===== src/rtl/alu_sched_pkg.sv =====
// Shared types and constants for the round-robin ALU scheduler.
package alu_sched_pkg;

   localparam int unsigned DATA_W = 8;
   localparam int unsigned OP_W   = 3;

   typedef enum logic [2:0] {
      ADD  = 3'b000,
      SUB  = 3'b001,
      AND  = 3'b010,
      OR   = 3'b011,
      XOR  = 3'b100,
      ADD2 = 3'b101,
      XOR2 = 3'b110,
      SHR  = 3'b111
   } op_e;

   typedef enum logic [1:0] {
      IDLE = 2'd0,
      EXEC = 2'd1,
      RESP = 2'd2
   } state_e;

   // Operation captured from the granted requester
   typedef struct packed {
      op_e               op;
      logic [DATA_W-1:0] a;
      logic [DATA_W-1:0] b;
   } alu_req_t;

endpackage


===== src/rtl/alu_sched_alu_core.sv =====
// Combinational 8-bit ALU shared by all requesters; result wraps modulo 256.
module alu_core
   import alu_sched_pkg::*;
(
   input  op_e               op_i,
   input  logic [DATA_W-1:0] a_i,
   input  logic [DATA_W-1:0] b_i,
   output logic [DATA_W-1:0] result_c_o,
   output logic              zero_c_o
);

   always_comb begin
      result_c_o = '0;
      case (op_i)
         ADD, ADD2: result_c_o = a_i + b_i;
         SUB:       result_c_o = a_i - b_i;
         AND:       result_c_o = a_i & b_i;
         OR:        result_c_o = a_i | b_i;
         XOR, XOR2: result_c_o = a_i ^ b_i;
         SHR:       result_c_o = a_i >> 1;
         default:   result_c_o = '0;
      endcase
   end

   assign zero_c_o = (result_c_o == '0);

endmodule


===== src/rtl/alu_sched.sv =====
// Round-robin scheduler sharing one registered ALU stage between NUM_REQ requesters.
// Optional ALU_SCHED_STATS_EN adds a saturating 16-bit completed-operation counter (op_count).
module alu_sched #(
   parameter int unsigned NUM_REQ = 4,
   parameter int unsigned DATA_W  = alu_sched_pkg::DATA_W
) (
   input  logic                         clk,
   input  logic                         rst,
   input  logic [NUM_REQ-1:0]           req_valid,
   output logic [NUM_REQ-1:0]           req_ready,
   input  logic [NUM_REQ*DATA_W-1:0]    req_a,
   input  logic [NUM_REQ*DATA_W-1:0]    req_b,
   input  logic [NUM_REQ*3-1:0]         req_op,
   output logic                         rsp_valid,
   input  logic                         rsp_ready,
   output logic [$clog2(NUM_REQ)-1:0]   rsp_id,
   output logic [DATA_W-1:0]            rsp_result,
   output logic                         rsp_zero
`ifdef ALU_SCHED_STATS_EN
   ,
   output logic [15:0]                  op_count
`endif
);

   import alu_sched_pkg::*;

   localparam int unsigned ID_W = $clog2(NUM_REQ);

   state_e            state_q, state_d;
   alu_req_t          op_q;
   logic [ID_W-1:0]   gnt_c, gnt_q, rr_ptr_q, idx_c;
   logic              gnt_found_c, hs_c;
   logic [DATA_W-1:0] alu_result_c;
   logic              alu_zero_c;
   logic              rsp_valid_q, rsp_zero_q;
   logic [ID_W-1:0]   rsp_id_q;
   logic [DATA_W-1:0] rsp_result_q;

   // First valid requester at or after rr_ptr, wrapping around
   always_comb begin
      gnt_found_c = 1'b0;
      gnt_c       = '0;
      idx_c       = '0;
      for (int unsigned k = 0; k < NUM_REQ; k++) begin
         idx_c = ID_W'((32'(rr_ptr_q) + k) % NUM_REQ);
         if (!gnt_found_c && req_valid[idx_c]) begin
            gnt_found_c = 1'b1;
            gnt_c       = idx_c;
         end
      end
   end

   always_ff @(posedge clk or posedge rst) begin
      if (rst) state_q <= IDLE;
      else     state_q <= state_d;
   end

   // Grant is only offered from IDLE and never while reset is applied
   always_comb begin
      state_d   = state_q;
      req_ready = '0;
      hs_c      = 1'b0;
      case (state_q)
         IDLE: begin
            if (gnt_found_c && !rst) begin
               req_ready[gnt_c] = 1'b1;
               hs_c             = 1'b1;
               state_d          = EXEC;
            end
         end
         EXEC:    state_d = RESP;
         RESP:    if (rsp_ready) state_d = IDLE;
         default: state_d = IDLE;
      endcase
   end

   always_ff @(posedge clk or posedge rst) begin
      if (rst) begin
         op_q         <= '0;
         gnt_q        <= '0;
         rr_ptr_q     <= '0;
         rsp_valid_q  <= 1'b0;
         rsp_id_q     <= '0;
         rsp_result_q <= '0;
         rsp_zero_q   <= 1'b0;
      end else begin
         if (hs_c) begin
            op_q.op <= op_e'(req_op[32'(gnt_c)*OP_W +: OP_W]);
            op_q.a  <= req_a[32'(gnt_c)*DATA_W +: DATA_W];
            op_q.b  <= req_b[32'(gnt_c)*DATA_W +: DATA_W];
            gnt_q   <= gnt_c;
         end
         if (state_q == EXEC) begin
            rsp_valid_q  <= 1'b1;
            rsp_id_q     <= gnt_q;
            rsp_result_q <= alu_result_c;
            rsp_zero_q   <= alu_zero_c;
         end
         if (state_q == RESP && rsp_ready) begin
            rsp_valid_q <= 1'b0;
            rr_ptr_q    <= ID_W'((32'(gnt_q) + 1) % NUM_REQ);
         end
      end
   end

   alu_core u_alu_core (
      .op_i       (op_q.op),
      .a_i        (op_q.a),
      .b_i        (op_q.b),
      .result_c_o (alu_result_c),
      .zero_c_o   (alu_zero_c)
   );

   assign rsp_valid  = rsp_valid_q;
   assign rsp_id     = rsp_id_q;
   assign rsp_result = rsp_result_q;
   assign rsp_zero   = rsp_zero_q;

`ifdef ALU_SCHED_STATS_EN
   logic [15:0] op_count_q;

   always_ff @(posedge clk or posedge rst) begin
      if (rst)                                                 op_count_q <= '0;
      else if (rsp_valid_q && rsp_ready && op_count_q != 16'hFFFF) op_count_q <= op_count_q + 16'd1;
   end

   assign op_count = op_count_q;
`endif

endmodule


===== config.mk =====
export PLATFORM = asap7
export DESIGN_NAME = alu_sched
export DESIGN_NICKNAME = d
export VERILOG_FILES = /design/src/rtl/alu_sched_pkg.sv /design/src/rtl/alu_sched_alu_core.sv /design/src/rtl/alu_sched.sv
export SDC_FILE = /design/constraint.sdc
export NUM_CORES = 1
export LEC_CHECK = 0
export BUFFER_PORTS_ARGS = -buffer_cell BUFx2_ASAP7_75t_R
export CAP_MARGIN = 0
export CORE_UTILIZATION = 49
export CORNER = BC
export CTS_CLUSTER_DIAMETER = 50
export DETAILED_ROUTE_END_ITERATION = 12
export PLACE_DENSITY = 0.89
export RECOVER_POWER = 100
export SYNTH_ARGS = -nofsm -noshare
export SYNTH_HDL_FRONTEND = slang
export SYNTH_SLANG_ARGS = --single-unit

===== constraint.sdc =====
# times in ps, capacitances in fF
create_clock -name clk -period 290 [get_ports clk]
set_input_delay 29 -clock clk [delete_from_list [all_inputs] [get_ports clk]]
set_output_delay 29 -clock clk [all_outputs]
set_load 2 [all_outputs]

**Word level (Yosys, flattened, before mapping)**

Cells that the tools add are included.

- $add $sub $neg: 6
- Multiply operators: 1
- Divide/modulo/power cells: 0
- Magnitude comparators: 6
- Eq/ne operators: 11
- Shifts and indexed selects: 3
- Multiplexer cells: 28
- Bitwise operators: 3
- Reductions and logical operators: 17

Operators by type and width:

| kind | number |
|---|---|
| $shiftx 32x6->8 | 2 |
| $pmux 8 s6 | 1 |
| $lt 2x3->1 const B | 5 |
| $mux 1 | 13 |
| $eq 3x3->1 const B | 4 |
| $mux 2 | 6 |
| $shiftx 12x5->3 | 1 |
| $add 8x8->8 | 1 |
| $and 8x8->8 | 1 |
| $bmux 1 s2 | 4 |
| $logic_not 8->1 | 1 |
| $mux 4 | 2 |
| $or 8x8->8 | 1 |
| $sub 8x8->8 | 1 |
| $xor 8x8->8 | 1 |
| $eq 3x2->1 const B | 2 |
| $logic_and 1x1->1 | 6 |
| $pmux 2 s3 | 1 |
| $add 2x1->2 const B | 2 |
| $add 2x2->2 const B | 2 |
| $logic_not 1->1 | 4 |
| $mul 2x2->4 const B | 1 |
| $ne 2x2->1 const B | 2 |
| $reduce_or 2->1 | 2 |
| other kinds (9) | 9 |

- Flip-flop bits (word level): 37
- Latch bits: 0
- Bits in writable memories: 0
- ROM bits: 0
- Input port bits: 83
- Output and inout bits: 16
- Word-level logic and storage cells: 85
- Memories kept: 0

**Logic depth before layout (Yosys ltp)**

Gate-level depths: netlist of the first run.

- Word-level depth: 18
- Gate-level depth with buffers: 14
- Gate-level depth less buffers: 13

**Modules after synthesis**

From an unflattened synthesis of the first run, not the netlist that was laid out.

- Cells, all modules: 541
- Area total of the unflattened synthesis: 71.632 um^2

Modules (own cells, without submodules):

| module | times used | cells an instance | area an instance (um^2) | sequential area each (um^2) |
|---|---|---|---|---|
| alu_sched | 1 | 367 | 51.263 | 14.026 |
| alu_core | 1 | 174 | 20.368 | 0.000 |

**Worst setup path after synthesis of the first run**

Ideal clock, no wire load.

- Path type: reg2reg
- From: register op_q[16] (netlist bit)
- To: register rsp_zero_q, in the netlist rsp_zero
- Setup time: 14.9 ps
- Arrival: 316.0 ps
- Required time: 275.1 ps
- Slack: -40.9 ps
- Stages on the path, launching flop included: 14
- Buffers on the path: 1
- Clock period less this slack: 330.9 ps
- Path through: DFFASRHQNx1 BUFx4f INVx3 AND3x1 NOR2x1 XNOR2x2 FAx1 FAx1 XNOR2x2 XNOR2x2 OA222x2 AND4x2 AND3x1 AO32x2

- Cells in the longest elaborated chain, start to end: 4
- Elaborated cells between the ends (all ways): 12
- Those cells by class: eq/ne (7); mux (1); reduce/logical (4)

RTL lines:

| item | line | source |
|---|---|---|
| from (decl) | alu_sched.sv:30 | `alu_req_t op_q;` |
| $eq 3x3->1 / $logic_not 3->1 (equally long branches) | alu_sched_alu_core.sv:14 | `case (op_i)` |
| $reduce_or 2->1 | alu_sched_alu_core.sv:14 |  |
| $pmux 8 s6 * | alu_sched_alu_core.sv:14 |  |
| $logic_not 8->1 * | alu_sched_alu_core.sv:25 | `assign zero_c_o = (result_c_o == '0);` |
| to (signal assigned) | alu_sched.sv:97 | `rsp_zero_q <= alu_zero_c;` |
| to (decl) | alu_sched.sv:35 | `logic rsp_valid_q, rsp_zero_q;` |

Every way passes the cells marked *; elsewhere a longest branch is shown, timed or not.
A chain may end at the register's enable or synchronous reset.

**Worst setup path in the final report of the first run**

Ends and elaborated chain as after synthesis.

==> results of run 1 <==
[area by class of cell]
type                       count  area, µm²  share of cell area
clock buffer                   6      0.437             0.00761
clock inverter                 2      0.175             0.00304
inverter                      30       1.44              0.0251
multi-input combinational    245       28.1               0.488
sequential                    37       14.0               0.244
tap                           70       2.04              0.0355
tie                           37       1.62              0.0282
timing repair buffer         127       9.68               0.168
[final timing paths]
path,startpoint,to,cells past startpoint
max in group asynchronous,rst,op_q[9]$_DFFE_PP0P_,3
min in group asynchronous,rst,rsp_id[0]$_DFFE_PP0P_,3
min reg2reg,rsp_result[2]$_DFFE_PP0P_,rsp_result[2]$_DFFE_PP0P_,1
max,op_q[16]$_DFFE_PP0P_,rsp_zero$_DFFE_PP0P_,12
min,rsp_ready,state_q[1]$_DFFE_PP0P_,3
max reg2reg,op_q[16]$_DFFE_PP0P_,rsp_zero$_DFFE_PP0P_,12
[state kept, by name, summed over array words and instances, names as in the netlist]
register and cells:
op_q 19, rsp_result 8, gnt_q 2, rr_ptr_q 2
rsp_id 2, state_q 2, rsp_valid 1, rsp_zero 1
[routing by layer]
metal	up-vias	global-route usage	wire length [µm]
M6	0	0	0
M4	19	0.0505	163
M2	1965	0.192	338
M7	-	0	0
M3	302	0.179	465
M5	0	0.0171	17
M1	1458	-	-
[logic make-up (layout without fill, tap and decap cells)]
kind of cell,after synthesis,count (layout),synth area share
AOI/OAI and AO/OA,122,122,0.320
and+or+nand+nor,88,88,0.172
buffers and inverters,54,165,0.0773
DFF,37,37,0.308
xor gates and xnor gates,24,24,0.0862
adders and majority gates,11,11,0.0349
other,1,37,0.000962
[per-stage QoR]
step | power, µW | TNS (ps) | hold WS (ps)
2_1_floorplan | 1840 | -42.3 | 33.6
3_3_place_gp | 2050 | -43.2 | 39.4
3_5_place_dp | 2070 | -63.9 | 40.1
4_1_cts | 2180 | -103 | 2.43
5_1_grt | 2260 | -147 | 0.682
6_report | 2190 | -116 | 1.78
[placed cells by master, fill, tap and decap left out, types with 4 or more instances in the layout]
master       Yosys  routed
BUFx2           16     108
OR3x1            5       5
DFFASRHQNx1     37      37
AO222x2         19      19
XNOR2x2         15      15
MAJx2            9       9
AO21x1          51      51
AOI21x1          5       5
OA21x2          16      16
AND3x1           7       6
XOR2x2           4       4
AO22x1           5       5
INVx1           26      26
XNOR2x1          4       4
TIEHIx1          1      37
OA22x2           9       9
NOR2x1          26      25
AND2x2          28      28
NAND2x1         14      14
BUFx3            2      24
[synth_stat cells]
library cell / n
MAJx2: 9
NOR2x1: 26
AO22x1: 5
OA33x2: 2
AO22x2: 1
AND4x1: 1
AO31x2: 2
AO32x2: 1
AO222x2: 19
AO32x1: 2
OAI21x1: 1
BUFx2: 16
TIEHIx1: 1
AND3x1: 7
XOR2x2: 4
OA211x2: 2
OR3x2: 1
BUFx4: 1
OR2x2: 2
DFFASRHQNx1: 37
AND2x2: 28
XNOR2x1: 4
OA22x2: 9
BUFx5: 1
AND4x2: 2
XNOR2x2: 15
AO221x1: 3
BUFx3: 2
NAND2x1: 14
BUFx6f: 3
OA21x2: 16
AO21x1: 51
AND5x1: 1
INVx2: 2
OA222x2: 3
XOR2x1: 1
OR4x1: 1
OR3x1: 5
AOI21x1: 5
FAx1: 2
BUFx4f: 1
INVx3: 2
INVx1: 26
[power by group through the flow]
stage	Combinational (µW)	Clock, µW	Sequential (µW)
final	1660	101	435
after global routing	1710	105	443
after CTS	1650	100	433
after detailed placement	1630	0	439
after global placement	1610	0	436
after floorplan	1430	0	411
[repair_timing]
item                       in CTS  in global routing
pin swaps                       9                  6
gates cloned                    0                  0
setup buffers                   2                  0
setup endpoints to repair       6                  6
resized for setup               0                  1
[worst register-to-register path: cells and delay by family (launching register included)]
kind | cells | stage delay (ps)
AO/OA/AOI/OAI | 2 | 46
XOR/XNOR | 3 | 75
adder cells (fa/ha/maj) | 2 | 52
buffers and inverters | 1 | 10
flip-flops | 1 | 58
AND/OR/NAND/NOR | 4 | 72
==> flow_summary_export.csv, run 1 <==
group,metric,value,unit
layout,nFillCells,434,
placed_design,gp_congestion,0.596,
worst_setup_path,critPathMaxFanout,2,
worst_setup_path,max_stage_delay,58,ps
power,power_density,38100,nW/µm²
worst_setup_path,crit_buf_inv,1,
timing,maxSlewViolCount,0,
status,violations,"setup timing",
global_route,grt_max_degree,38,
synth,synth_area_leaders,"DFFASRHQNx1 (31%), AO21x1 (9.8%), AO222x2 (7.3%)",
placed_design,dp.cells,544,
layout,antenna-diode-count,0,
timing,max_freq,3090,MHz
cts,cts_hold_buf,0,
worst_hold_path,hp-class,"input port to flip-flop",
timing,final-setup-viol-count,6,
timing,hold_viol,0,
layout,final_cells,554,
timing,period_needed,324,ps
power,power.leakage,0.0310,µW
power,p_comb_frac,0.756,
power,pwr-share-seq,0.198,
power,p_int,1320,µW
synth,syn_avg_cell_area,0.135,µm²
worst_setup_path,critPathMostFrequentCell,"XNOR2x2",
floorplanning,coreArea,90.3,µm²
cts,cts.sink_count,37,
layout,fin_area,57.5,µm²
synth,ys_ff_latch,37,
routing,first_pass_iters,4,
power,p_sw_frac,0.399,
routing,ant_nets,0,
worst_setup_path,crit_chain,"INVx6 -> AND3x4 -> NOR2x2 -> XNOR2x2 -> FAx1 -> FAx1 -> XNOR2x2 -> XNOR2x2 -> OA222x2 -> AND4x2 -> AND3x1 -> AO32x2",
cts,clk_pin_slew,29,ps
worst_setup_path,path_class,"flip-flop to flip-flop",
routing,first_iter_violations,121,
routing,vias,3744,
synth,ys_types,43,
worst_setup_path,reg2reg_slack,-34,ps
job,drv_cap,0,
timing,worstMarginPinSlew,117,ps
cts,cts_tree,"done",
floorplanning,die_h,11.6,µm
routing,wl_per_cell,1.78,µm
synth,ys.warnings.count,1,
power,p_clk_frac,0.046,
cts,htreeDepth,2,
floorplanning,die-area,135,µm²
worst_setup_path,arrival,351,ps
layout,drive_above_1_share,0.531,
synth,syn_inst,337,
placed_design,io_buffers,98,
placed_design,place_hpwl,805,µm
routing,wl,984,µm
cts,clockBufferDepth,2,
synth,yosys.area.top_type_share,0.308,
routing,drcViolationCount,0,
global_route,grt_pass1_wl,1.62,mm
worst_setup_path,cp_slowest_cell,"DFFASRHQNx1",
worst_setup_path,required,317,ps
worst_setup_path,endpoint_kind,"flip-flop",
power,ir_drop,11.5,mV
global_route,grt_util_all_layers,0.0896,
layout,area_delta_synth_final,26.4,%
global_route,grt_pass1_vias,3616,
floorplanning,rows,35,
synth,ys_seq_area_frac,0.308,
floorplanning,die_x,11.6,µm
floorplanning,start_util,0.503,
placed_design,pre_cts_ws,-28.7,ps
synth,synth_area,45.5,µm²
timing,slew_headroom,0.634,
cts,insertion_delay,40,ps
cts,cts_buffers,5,
timing,setup_slack,-33.9,ps
routing,drt-vias-per-instance,6.76,
layout,finish.utilization,0.636,
timing,rsz0062_at_grt,"yes",
cts,root_buffer,"BUFx2",
global_route,overflow,0,
synth,synth_area_leader_cell,"DFFASRHQNx1",
placed_design,dpl_cell_area,56.7,µm²
power,p_sw,875,µW
timing,fin_crit_sh,1.12,
worst_setup_path,setup.worst_path.start_class,"flip-flop",
layout,fin_nets,568,
floorplanning,io_pins,99,
worst_setup_path,critical-path-top-delay-family,"XOR/XNOR gates",
status,status,"complete, but fails checks",
timing,fin_worst_skew,4.44,ps
Note: power is estimated with default switching activity, not from simulation.
==> run 2, diff against run 1 <==
--- a/config.mk
+++ b/config.mk
@@ -11,7 +11,7 @@
 export CORNER = BC
 export CTS_CLUSTER_DIAMETER = 50
 export DETAILED_ROUTE_END_ITERATION = 12
-export PLACE_DENSITY = 0.89
+export PLACE_DENSITY = 0.79
 export RECOVER_POWER = 100
 export SYNTH_ARGS = -nofsm -noshare
 export SYNTH_HDL_FRONTEND = slang
==> flow_summary_export.csv, run 2 (synthesized netlist as in run 1, its figures left out) <==
group,metric,value,unit
timing,fin_crit_sh,1.11,
cts,cts.sink_count,37,
cts,insertion_delay,41,ps
worst_setup_path,setup.worst_path.start_class,"flip-flop",
floorplanning,rows,35,
timing,slew_headroom,0.629,
floorplanning,start_util,0.503,
placed_design,gp_congestion,0.571,
global_route,overflow,0,
timing,final-setup-viol-count,6,
worst_setup_path,max_stage_delay,58,ps
global_route,grt_pass1_vias,3557,
placed_design,dpl_cell_area,56.8,µm²
timing,rsz0062_at_grt,"yes",
layout,fin_nets,568,
layout,drive_above_1_share,0.531,
status,status,"complete, but fails checks",
floorplanning,io_pins,99,
timing,finalSetupTns,-88.7,ps
status,violations,"setup timing",
floorplanning,die_h,11.6,µm
worst_setup_path,path_class,"flip-flop to flip-flop",
routing,vias,3640,
layout,final_cell_mix,"BUFx2 (108), AO21x1 (51), DFFASRHQNx1 (37), TIEHIx1 (37), AND2x2 (28)",
floorplanning,coreArea,90.3,µm²
timing,setup_slack,-30.6,ps
power,ir_drop,11.7,mV
layout,finish.utilization,0.637,
worst_setup_path,crit_buf_inv,1,
worst_setup_path,critical-path-top-delay-family,"XOR/XNOR gates",
placed_design,place_hpwl,808,µm
worst_setup_path,endpoint_kind,"flip-flop",
power,power_density,37900,nW/µm²
timing,maxSlewViolCount,0,
routing,drt-vias-per-instance,6.57,
global_route,grt_util_all_layers,0.0891,
floorplanning,die_x,11.6,µm
layout,multiInputGateArea,28.1,µm²
routing,drcViolationCount,0,
layout,area_delta_synth_final,26.5,%
cts,cts_buffers,5,
worst_setup_path,critPathMostFrequentCell,"XNOR2x2",
cts,htreeDepth,2,
layout,final_common_cell,"BUFx2",
routing,first_pass_iters,4,
routing,ant_nets,0,
layout,nFillCells,491,
global_route,grt_max_degree,38,
job,drv_cap,0,
cts,clockBufferDepth,2,
cts,cts_hold_buf,0,
routing,wl,970,µm
timing,worstMarginPinSlew,119,ps
timing,fin_worst_skew,4.80,ps
routing,first_iter_violations,103,
timing,period_needed,321,ps
timing,hold_viol,0,
layout,largest-register,"op_q",
cts,clk_pin_slew,29,ps
placed_design,io_buffers,98,
worst_setup_path,cp_slowest_cell,"DFFASRHQNx1",
worst_setup_path,arrival,348,ps
routing,wl_per_cell,1.75,µm
layout,fin_area,57.5,µm²
cts,cts_tree,"done",
floorplanning,die-area,135,µm²
placed_design,pre_cts_ws,-27.1,ps
layout,regArea,14.0,µm²
timing,max_freq,3120,MHz
cts,root_buffer,"BUFx2",
layout,largest_reg_flops,19,
layout,antenna-diode-count,0,
power,power.leakage,0.0311,µW
worst_hold_path,hp-class,"input port to flip-flop",
worst_setup_path,crit_chain,"INVx6 -> AND3x4 -> NOR2x2 -> XNOR2x2 -> FAx1 -> FAx1 -> XNOR2x2 -> XNOR2x2 -> OA222x2 -> AND4x2 -> AND3x1 -> AO32x2",
worst_setup_path,required,317,ps
worst_setup_path,critPathMaxFanout,2,
global_route,grt_pass1_wl,1.62,mm
[run 2: cell count changes in the layout (fill, tap and decap cells not counted)]
cell / delta
BUFx3: -1
BUFx6f: +1
[run 2: layout make-up]
cell class	count	area share
sequential	37	0.244
inverter	30	0.0251
multi-input combinational	245	0.488
clock inverter	2	0.00304
tap	70	0.0355
clock buffer	6	0.00760
timing repair buffer	127	0.169
tie	37	0.0281
[run 2: report_power, final]
group	switching (µW)	internal, µW
clock	68.9	32.6
sequential	116	321
combinational	681	960
[run 2: final timing paths]
kind	slack [ps]	cells past startpoint	end	from
max	-31	12	rsp_zero$_DFFE_PP0P_	op_q[16]$_DFFE_PP0P_
min	0.9	3	state_q[1]$_DFFE_PP0P_	rsp_ready
max reg2reg	-31	12	rsp_zero$_DFFE_PP0P_	op_q[16]$_DFFE_PP0P_
max in group asynchronous	237	3	op_q[1]$_DFFE_PP0P_	rst
min in group asynchronous	24	3	rsp_id[0]$_DFFE_PP0P_	rst
min reg2reg	40	1	rsp_result[2]$_DFFE_PP0P_	rsp_result[2]$_DFFE_PP0P_
[run 2: worst reg2reg max path, stage delays in order (launching register included)]
cell         delay (ps)
DFFASRHQNx1          58
INVx6                10
AND3x4               22
NOR2x2                7
XNOR2x2              23
FAx1                 20
FAx1                 29
XNOR2x2              31
XNOR2x2              20
OA222x2              26
AND4x2               25
AND3x1               17
AO32x2               20
[run 2: per-layer routing]
metal | routed length, µm | global-route usage | vias to the layer above
M7 | 0 | 0 | -
M6 | 0 | 0 | 0
M5 | 18 | 0.0171 | 0
M4 | 172 | 0.0665 | 26
M3 | 444 | 0.169 | 263
M2 | 335 | 0.187 | 1896
M1 | - | - | 1455
[run 2: metrics by stage]
stage	power (µW)	hold slack [ps]	instances
6_report	2180	0.868	554
5_1_grt	2260	0.329	554
4_1_cts	2190	1.82	554
3_5_place_dp	2070	40.1	545
3_3_place_gp	2050	39.8	545
2_1_floorplan	1840	33.6	373
[run 2: what timing repair did]
item	CTS	global route
pin swaps	8	1
gates resized for setup	1	0
setup buffers	1	0
endpoints found under the setup margin	6	6
hold endpoints to repair	0	0
==> run 3, diff against run 2 <==
--- a/config.mk
+++ b/config.mk
@@ -5,12 +5,13 @@
 export SDC_FILE = /design/constraint.sdc
 export NUM_CORES = 1
 export LEC_CHECK = 0
-export BUFFER_PORTS_ARGS = -buffer_cell BUFx2_ASAP7_75t_R
 export CAP_MARGIN = 0
-export CORE_UTILIZATION = 49
+export CORE_UTILIZATION = 58
 export CORNER = BC
 export CTS_CLUSTER_DIAMETER = 50
+export CTS_CLUSTER_SIZE = 28
 export DETAILED_ROUTE_END_ITERATION = 12
+export DONT_BUFFER_PORTS = 1
 export PLACE_DENSITY = 0.79
 export RECOVER_POWER = 100
 export SYNTH_ARGS = -nofsm -noshare
==> flow_summary_export.csv, run 3 (synthesized netlist as in run 1, its figures left out) <==
group,metric,value,unit
status,status,"complete, but fails checks",
status,violations,"setup timing",
placed_design,dpl_cell_area,49.0,µm²
worst_setup_path,endpoint_kind,"flip-flop",
power,p_int,1250,µW
timing,hold_viol,0,
worst_setup_path,path_class,"flip-flop to flip-flop",
routing,vias,3385,
cts,clockBufferDepth,2,
timing,max_freq,3120,MHz
timing,worstMarginPinSlew,119,ps
layout,finish.utilization,0.653,
power,power_density,42300,nW/µm²
routing,first_pass_iters,4,
power,power.total,2100,µW
layout,final_common_cell,"AO21x1",
worst_setup_path,critPathMaxFanout,2,
timing,finalSetupTns,-74.2,ps
floorplanning,io_pins,99,
layout,largest_reg_flops,19,
placed_design,place_hpwl,732,µm
worst_hold_path,hp-class,"input port to flip-flop",
layout,fin_nets,465,
power,p_comb_frac,0.745,
timing,maxSlewViolCount,0,
placed_design,gp_congestion,0.607,
routing,drt-vias-per-instance,7.61,
global_route,grt_max_degree,38,
timing,fin_crit_sh,1.11,
global_route,overflow,0,
power,power.leakage,0.0262,µW
power,ir_drop,9.66,mV
cts,cts.sink_count,37,
cts,insertion_delay,39,ps
global_route,grt_pass1_vias,3120,
power,p_sw,850,µW
timing,setup_slack,-30.7,ps
timing,fin_worst_skew,3.86,ps
floorplanning,die_h,10.9,µm
power,p_clk_frac,0.048,
timing,slew_headroom,0.627,
placed_design,io_buffers,0,
routing,drcViolationCount,0,
worst_setup_path,setup.worst_path.start_class,"flip-flop",
floorplanning,coreArea,76.0,µm²
layout,antenna-diode-count,0,
global_route,grt_pass1_wl,1.48,mm
floorplanning,die-area,118,µm²
routing,wl,912,µm
routing,first_iter_violations,118,
timing,final-setup-viol-count,6,
global_route,grt_util_all_layers,0.0934,
power,p_sw_frac,0.405,
timing,rsz0062_at_grt,"yes",
worst_setup_path,required,317,ps
placed_design,pre_cts_ws,-27.3,ps
layout,drive_above_1_share,0.402,
cts,cts_resized,0,
worst_setup_path,arrival,348,ps
cts,htreeDepth,2,
routing,ant_nets,0,
floorplanning,die_x,10.9,µm
cts,root_buffer,"BUFx2",
cts,cts_tree,"done",
layout,area_delta_synth_final,9.23,%
floorplanning,rows,32,
floorplanning,start_util,0.598,
layout,largest-register,"op_q",
job,drv_cap,0,
layout,fin_area,49.7,µm²
cts,clk_pin_slew,27,ps
power,pwr-share-seq,0.207,
cts,cts_buffers,5,
layout,final_cell_mix,"AO21x1 (51), DFFASRHQNx1 (37), TIEHIx1 (37)",
routing,wl_per_cell,2.05,µm
timing,period_needed,321,ps
-- run 3: power by group through the flow --
stage          clock network [µW]  logic [µW]  registers (µW)
3_5_place_dp                    0        1560             441
2_1_floorplan                   0        1430             411
4_1_cts                       102        1560             435
5_1_grt                       107        1620             443
3_3_place_gp                    0        1550             439
6_report                      101        1560             435
-- run 3: final timing paths --
path	start	end	slack (ps)	cells after the start
setup / recovery	op_q[16]$_DFFE_PP0P_	rsp_zero$_DFFE_PP0P_	-31	12
hold / removal	rsp_ready	state_q[1]$_DFFE_PP0P_	1	3
setup reg to reg	op_q[16]$_DFFE_PP0P_	rsp_zero$_DFFE_PP0P_	-31	12
hold reg to reg	rsp_result[2]$_DFFE_PP0P_	rsp_result[2]$_DFFE_PP0P_	40	1
max in group asynchronous	rst	op_q[17]$_DFFE_PP0P_	248	2
min in group asynchronous	rst	state_q[1]$_DFFE_PP0P_	13	2
-- run 3: area by class of cell --
cell class,instances,area (µm²)
clock inverters,2,0.175
repair buffers,24,2.10
fillers,401,26.4
multi-input cells,245,28.0
well taps,64,1.87
tie cells,37,1.62
flip-flops and latches,37,14.0
clock buffers,6,0.437
inverters,30,1.44
-- run 3: per-layer routing --
metal	GRT usage	vias up	wire length (µm)
M1	-	1251	-
M2	0.208	1854	323
M3	0.176	262	420
M4	0.0558	18	149
M5	0.0191	0	19
M6	0	0	0
M7	0	-	0
-- run 3: critical path, stage by stage, from the launching register on --
cell	delay, ps
DFFASRHQNx1	60
INVx6	9
AND3x4	21
NOR2x1	7
XNOR2x2	23
FAx1	20
FAx1	28
XNOR2x2	31
XNOR2x2	20
OA222x2	26
AND4x2	25
AND3x1	17
AO32x2	20
-- run 3: timing repair --
| item | in CTS | in global routing |
|---|---|---|
| endpoints found under the hold margin | 1 | 0 |
| endpoints found under the setup margin | 6 | 6 |
| setup buffers | 0 | 0 |
| pin swaps | 6 | 2 |
| hold buffers | 1 | 0 |
-- run 3: stage by stage --
stage | cells | hold slack, ps
after floorplan | 373 | 33.6
after global placement | 436 | 34.1
after detailed placement | 436 | 35.1
after CTS | 445 | 0.759
after global routing | 445 | 0.150
final | 445 | 1.37
